$ cat src/rtl/mul_arbiter.sv
// Round-robin arbiter sharing one MUL among NUM_REQ requesters, with in-order result routing.
// Optional stall statistics counter enabled by defining MUL_ARB_STATS_EN.
module mul_arbiter #(
  parameter int NUM_REQ       = 4,
  parameter int LOG_NUM_REQ   = 2,
  parameter int DATA_WIDTH    = 8,
  parameter int REP_INFO      = 16,
  parameter int LOG_MAX_OPS   = 16,
  parameter int TAG_SLOTS     = 8,
  parameter int LOG_TAG_SLOTS = 3,
  localparam int W            = 2*DATA_WIDTH + REP_INFO
) (
  input  logic                   clk,
  input  logic                   rst,
  input  logic                   configure,
  input  logic [LOG_MAX_OPS-1:0] num_ops,
  input  logic [NUM_REQ-1:0]     enable_mask,
  output logic                   busy,
  output logic                   done,
  input  logic [NUM_REQ*W-1:0]   req_data_in,
  input  logic [NUM_REQ-1:0]     req_valid_in,
  output logic [NUM_REQ-1:0]     req_avail_out,
  output logic [W-1:0]           mul_data_out,
  output logic                   mul_valid_out,
  input  logic                   mul_avail_in,
  input  logic [W-1:0]           mul_data_in,
  input  logic                   mul_valid_in,
  output logic                   mul_avail_out,
  output logic [W-1:0]           rsp_data_out,
  output logic [NUM_REQ-1:0]     rsp_valid_out,
  input  logic [NUM_REQ-1:0]     rsp_avail_in,
  output logic [31:0]            stall_cycles
);

  typedef enum logic [1:0] {IDLE, RUN, DRAIN} state_t;
  state_t state, state_nxt;

  logic                   done_nxt;
  logic                   cfg_accept;
  logic                   grant;
  logic                   gnt_found;
  logic [LOG_NUM_REQ-1:0] gnt_id;
  logic [LOG_NUM_REQ-1:0] rr_ptr;
  logic [NUM_REQ-1:0]     mask_q;
  logic [NUM_REQ-1:0]     eligible;
  logic [LOG_MAX_OPS-1:0] issue_cnt;
  logic [LOG_MAX_OPS-1:0] resp_cnt;

  logic [NUM_REQ-1:0]     buf_nonempty;
  logic [W-1:0]           buf_head [NUM_REQ];

  // ---------------- per-requester 2-slot buffers ----------------
  for (genvar g = 0; g < NUM_REQ; g++) begin : g_buf
    logic [W-1:0] mem [2];
    logic         wr_ptr, rd_ptr;
    logic [1:0]   cnt;
    logic         push, pop;

    assign req_avail_out[g] = (cnt != 2'd2);
    assign push             = req_valid_in[g] & req_avail_out[g];
    assign pop              = grant && (gnt_id == LOG_NUM_REQ'(g));
    assign buf_nonempty[g]  = (cnt != 2'd0);
    assign buf_head[g]      = mem[rd_ptr];

    always_ff @(posedge clk) begin
      if (push) mem[wr_ptr] <= req_data_in[g*W +: W];
    end

    always_ff @(posedge clk) begin
      if (!rst) begin
        wr_ptr <= 1'b0;
        rd_ptr <= 1'b0;
        cnt    <= '0;
      end else begin
        if (push) wr_ptr <= ~wr_ptr;
        if (pop)  rd_ptr <= ~rd_ptr;
        cnt <= cnt + {1'b0, push} - {1'b0, pop};
      end
    end
  end

  // ---------------- tag FIFO ----------------
  logic [LOG_NUM_REQ-1:0]   tag_mem [TAG_SLOTS];
  logic [LOG_TAG_SLOTS-1:0] tag_wr, tag_rd;
  logic [LOG_TAG_SLOTS:0]   tag_cnt;
  logic                     tag_empty, tag_full, tag_pop;
  logic [LOG_NUM_REQ-1:0]   head;

  assign tag_empty = (tag_cnt == '0);
  assign tag_full  = (tag_cnt == (LOG_TAG_SLOTS+1)'(TAG_SLOTS));
  assign tag_pop   = mul_valid_in & ~tag_empty;
  assign head      = tag_mem[tag_rd];

  always_ff @(posedge clk) begin
    if (grant) tag_mem[tag_wr] <= gnt_id;
  end

  always_ff @(posedge clk) begin
    if (!rst) begin
      tag_wr  <= '0;
      tag_rd  <= '0;
      tag_cnt <= '0;
    end else begin
      if (grant)   tag_wr <= tag_wr + 1'b1;
      if (tag_pop) tag_rd <= tag_rd + 1'b1;
      tag_cnt <= tag_cnt + {{LOG_TAG_SLOTS{1'b0}}, grant} - {{LOG_TAG_SLOTS{1'b0}}, tag_pop};
    end
  end

  // ---------------- return path ----------------
  assign mul_avail_out = ~tag_empty & rsp_avail_in[head];
  assign rsp_data_out  = mul_data_in;
  assign rsp_valid_out = mul_valid_in ? (NUM_REQ'(1) << head) : '0;

  // ---------------- round-robin grant ----------------
  always_comb begin
    int unsigned idx;
    idx       = 0;
    gnt_found = 1'b0;
    gnt_id    = rr_ptr;
    eligible  = mask_q & buf_nonempty;
    for (int unsigned k = 0; k < NUM_REQ; k++) begin
      idx = 32'(rr_ptr) + k;
      if (idx >= 32'(NUM_REQ)) idx = idx - 32'(NUM_REQ);
      if (!gnt_found && eligible[idx[LOG_NUM_REQ-1:0]]) begin
        gnt_found = 1'b1;
        gnt_id    = idx[LOG_NUM_REQ-1:0];
      end
    end
  end

  assign grant = (state == RUN) && (issue_cnt != '0) && mul_avail_in && !tag_full && gnt_found;

  // ---------------- control FSM ----------------
  always_comb begin
    state_nxt  = state;
    done_nxt   = 1'b0;
    cfg_accept = 1'b0;
    case (state)
      IDLE: begin
        if (configure) begin
          cfg_accept = 1'b1;
          if (num_ops == '0) done_nxt  = 1'b1;
          else               state_nxt = RUN;
        end
      end
      RUN: begin
        if (grant && issue_cnt == LOG_MAX_OPS'(1)) state_nxt = DRAIN;
      end
      DRAIN: begin
        // finish on the cycle the last response is taken, so done is not delayed
        if (resp_cnt == '0 || (resp_cnt == LOG_MAX_OPS'(1) && mul_valid_in)) begin
          state_nxt = IDLE;
          done_nxt  = 1'b1;
        end
      end
      default: state_nxt = IDLE;
    endcase
  end

  assign busy = (state != IDLE);

  always_ff @(posedge clk) begin
    if (!rst) begin
      state         <= IDLE;
      done          <= 1'b0;
      rr_ptr        <= '0;
      mask_q        <= '0;
      issue_cnt     <= '0;
      resp_cnt      <= '0;
      mul_valid_out <= 1'b0;
      mul_data_out  <= '0;
    end else begin
      state         <= state_nxt;
      done          <= done_nxt;
      mul_valid_out <= grant;
      if (grant) begin
        mul_data_out <= buf_head[gnt_id];
        rr_ptr       <= (gnt_id == LOG_NUM_REQ'(NUM_REQ-1)) ? '0 : gnt_id + 1'b1;
      end
      if (cfg_accept) begin
        issue_cnt <= num_ops;
        resp_cnt  <= num_ops;
        mask_q    <= enable_mask;
      end else begin
        if (grant) issue_cnt <= issue_cnt - 1'b1;
        if (mul_valid_in && resp_cnt != '0) resp_cnt <= resp_cnt - 1'b1;
      end
    end
  end

  // ---------------- optional statistics ----------------
`ifdef MUL_ARB_STATS_EN
  logic [31:0] stall_q;
  always_ff @(posedge clk) begin
    if (!rst)
      stall_q <= '0;
    else if (cfg_accept)
      stall_q <= '0;
    else if (state == RUN && issue_cnt != '0 && (|eligible) && !grant && stall_q != '1)
      stall_q <= stall_q + 1'b1;
  end
  assign stall_cycles = stall_q;
`else
  assign stall_cycles = '0;
`endif

endmodule

$ cat config.mk
export PLATFORM = asap7
export DESIGN_NAME = mul_arbiter
export DESIGN_NICKNAME = d
export VERILOG_FILES = /design/src/rtl/mul_arbiter.sv
export SDC_FILE = /design/constraint.sdc
export NUM_CORES = 1
export LEC_CHECK = 0
export BUFFER_PORTS_ARGS = -buffer_cell BUFx3_ASAP7_75t_R
export CAP_MARGIN = 20
export CORE_MARGIN = 2.5
export CORE_UTILIZATION = 50
export CORNER = TC
export CTS_BUF_LIST = BUFx2_ASAP7_75t_R BUFx4_ASAP7_75t_R BUFx8_ASAP7_75t_R
export DETAILED_ROUTE_END_ITERATION = 7
export MAX_ROUTING_LAYER = M5
export PLACE_DENSITY = 0.73
export SETUP_SLACK_MARGIN = 30.0
export SLEW_MARGIN = 15
export SYNTH_ARGS = -nofsm -noshare
export SYNTH_HDL_FRONTEND = slang
export SYNTH_SLANG_ARGS = --single-unit
$ cat constraint.sdc
# times in ps, capacitances in fF
create_clock -name clk -period 900 [get_ports clk]
set_input_delay 180 -clock clk [delete_from_list [all_inputs] [get_ports clk]]
set_output_delay 180 -clock clk [all_outputs]
set_load 2 [all_outputs]
==> summary.md <==
| Metric | Value |
|---|---|
| Status | `completed` |
| Setup Buffers After CTS | `0` |
| Total Nets Final | `2371` |
| PD cells | `around 5700 mW/mm2` |
| Share of total power in sequential cells | `0.470` |
| GRT Residual Overflow | `0` |
| Seq/Total Area, Yosys | `0.427` |
| Crit end category | `primary output` |
| Unique masters post-synth | `36` |
| CP Class | `reg -> out` |
| Post-CTS sizing | `0` |
| Routed vias/inst | `7.43` |
| Area of the core | `between 500 and 600 um2` |
| Cts hold-fix bufs | `0` |
| Commonest non-fill, non-tap cells in the layout | `422 x AO21x1, 375 x DFFHQNx1, 372 x NOR2x1` |
| DRC | `0` |
| Comb power frac | `0.271` |
| CTS tree | `built` |
| Worst skew pair latency | `approximately 87 ps` |
| Final core utilization | `0.554` |
| Syn Area/Cell | `roughly 0.12 um2` |
| CP max-delay cell | `DFFHQNx1` |
| Post-Synthesis Cell Area | `259 um2` |
| Max clock buf depth | `3` |
| DP Worst Slack | `about 340 ps` |
| Crit path largest cell delay | `~100 ps` |
| Minimum clock period | `between 500 and 600 ps` |
| YS warnings | `1` |
| Most used DFF post-synth | `DFFHQNx1` |
| HP Class | `reg -> reg` |
| First-pass GRT wire length | `approximately 9000 um` |
| Crit-path most repeated cell | `OA211x2` |
| Diode count | `0` |
| Layout area overhead | `8.71%` |
| M2 WL | `between 2000 and 2500 um` |
| # fillers | `around 2600` |
| Clock group share of total power | `0.260` |
| Critical Path Source Type | `register` |
| Final WS setup | `roughly 300 ps` |
| Depth of the CTS H-tree | `2` |
| Gr usage total | `0.118` |
| First-pass DRT Iterations | `4` |
| Fmax | `between 1500 and 2000 MHz` |
| Initial drt markers | `roughly 460` |
| Detail Route Antenna Nets | `0` |
| Final Cycle Share | `0.660` |
| Arrival time worst endpoint | `414 ps` |
| Critical-path cell list | `NAND2x1, OA211x2, OR3x1, AND3x1, AO21x1, OR2x2, OA211x2, BUFx3` |
| Number of port buffers | `slightly above 200` |
| Unrepaired setup endpoints after global routing | `no` |
| Pin count of the biggest net entering global routing | `66` |
| CP Max Fanout | `16` |
| Starting density of the core | `0.509` |
| Placed cell area | `between 200 and 300 um2` |
| Routed wire length | `between 5000 and 6000 um` |
| Maxcap violations | `0` |
| DP HPWL | `between 4000 and 5000 um` |
| Via Count | `approximately 18000` |
| CTS Buf Count | `47` |
| Wire length on M4 | `approximately 700 um` |
| Peak VDD IR | `approximately 2300 uV` |
| Async S/R FF share, synth | `0` |
| Final Max Slew Viols | `0` |
| Layout cell share with drive strength beyond 1 | `0.271` |
| Clk sink count | `approximately 380` |
| Clock transition at path regs | `~14 ps` |
| Die W | `27.8 um` |
| Most common cell after layout, fill and taps aside | `AO21x1` |
| Crit-path leading delay family | `flip-flops` |
| Switching Share | `0.286` |
| # rows | `between 80 and 90` |
| Internal | `around 0.0011 W` |
| Post-Synthesis Cells | `roughly 2100` |
| Die area | `roughly 770 um2` |
| Buf/Inv on CP | `1` |
| Die Ht | `about 28 um` |
| Wire length on M3 | `roughly 2700 um` |
| Routability cong. | `a little over 0.6` |
| Final instance area | `roughly 280 um2` |
| Io pins | `301` |
| Critical path data required time | `just over 700 ps` |
| Seq cells post-synth | `roughly 380` |
| Routed len/inst | `between 2 and 3 um` |
| Leak Pwr | `approximately 240 nW` |
| Setup TNS | `0 ps` |
| Clk root buf | `BUFx8` |
| Clock Skew | `about 6.6 ps` |
| Setup violators final | `0` |
| Number of global-route vias before repair | `around 16000` |
| Final count of hold timing violations | `0` |
| Max-slew headroom | `0.191` |
| Worst Tran Pin Value | `approximately 260 ps` |
| Psw | `approximately 0.00046 W` |
## stage by stage
stage | cells | hold slack, ps | power, W
floorplan | 2108 | 63.6 | 0.00113
global placement | 2294 | 66.1 | 0.00119
detailed placement | 2294 | 65.7 | 0.00120
CTS | 2377 | 65.7 | 0.00161
global route | 2377 | 67.9 | 0.00165
finish | 2377 | 64.1 | 0.00160
## layout make-up
cell class / instances / area, um2 / area share
multi-input combinational: 1293 / 125 / 0.443
tap: 166 / 4.84 / 0.0172
clock buffer: 79 / 11.6 / 0.0411
tie: 32 / 1.40 / 0.00497
sequential: 379 / 111 / 0.393
inverter: 204 / 8.92 / 0.0317
clock inverter: 4 / 0.292 / 0.00104
timing repair buffer: 220 / 19.2 / 0.0684
## Yosys cell counts (all sizes together) (7+ instances only)
master  number  share of area
AO21       422           0.14
DFFHQN     379           0.43
NOR2       373           0.13
INV        204          0.034
BUF        200          0.057
OA21       117          0.046
NAND2       69          0.024
AND2        57          0.019
OA211       51          0.023
AND3        34          0.011
AO222       31          0.021
XNOR2       27          0.017
AND4        18         0.0071
AOI21       18         0.0081
OR3         16         0.0054
AO32        13         0.0059
OR4         11         0.0043
AOI211       9         0.0061
AND5         7         0.0038
## flip-flops by register name, summed over array words and instances, names as in the netlist, 3 cells and up, named ones only
register / count
g_buf.cnt: 8
g_buf.mem: 256
g_buf.rd_ptr: 4
g_buf.wr_ptr: 4
issue_cnt: 16
mask_q: 4
mul_data_out: 32
resp_cnt: 16
tag_cnt: 4
tag_mem: 16
tag_rd: 3
tag_wr: 3
## power groups by stage
stage	Combinational [W]	Clock, W	Sequential, W
floorplan	0.000378	0	0.000755
global placement	0.000427	0	0.000766
detailed placement	0.000432	0	0.000768
CTS	0.000434	0.000420	0.000753
global route	0.000455	0.000438	0.000759
finish	0.000434	0.000416	0.000753
## worst paths after layout
| check | end | slack [ps] | cells after the start | start |
|---|---|---|---|---|
| setup reg to reg | tag_cnt[2]$_SDFF_PN0_ | 399 | 9 | g_buf[2].cnt[0]$_SDFF_PN0_ |
| hold / removal | done$_SDFF_PN0_ | 64 | 1 | state[0]$_SDFFE_PN0P_ |
| setup / recovery | mul_avail_out | 306 | 8 | register |
| hold reg to reg | done$_SDFF_PN0_ | 64 | 1 | state[0]$_SDFFE_PN0P_ |
## logic make-up (layout without fill, tap and decap cells)
group | after synthesis | after routing | share of synthesized area
compound gates | 671 | 671 | 0.258
simple gates | 592 | 592 | 0.205
buf+inv | 404 | 507 | 0.0917
flops | 379 | 379 | 0.427
xor+xnor | 29 | 29 | 0.0180
fa+ha+maj | 1 | 1 | 0.000789
other cells | 1 | 32 | 0.000169
## routing by layer
layer  GRT usage  vias to the layer above  part of all wire
M4        0.0364                      271              0.12
M5        0.0323                        0             0.057
M7             -                        -                 0
M6             -                        0                 0
M2         0.202                     9422              0.38
M3         0.173                      939              0.45
M1             -                     7018                 -
(Power assumes the default switching activity.)
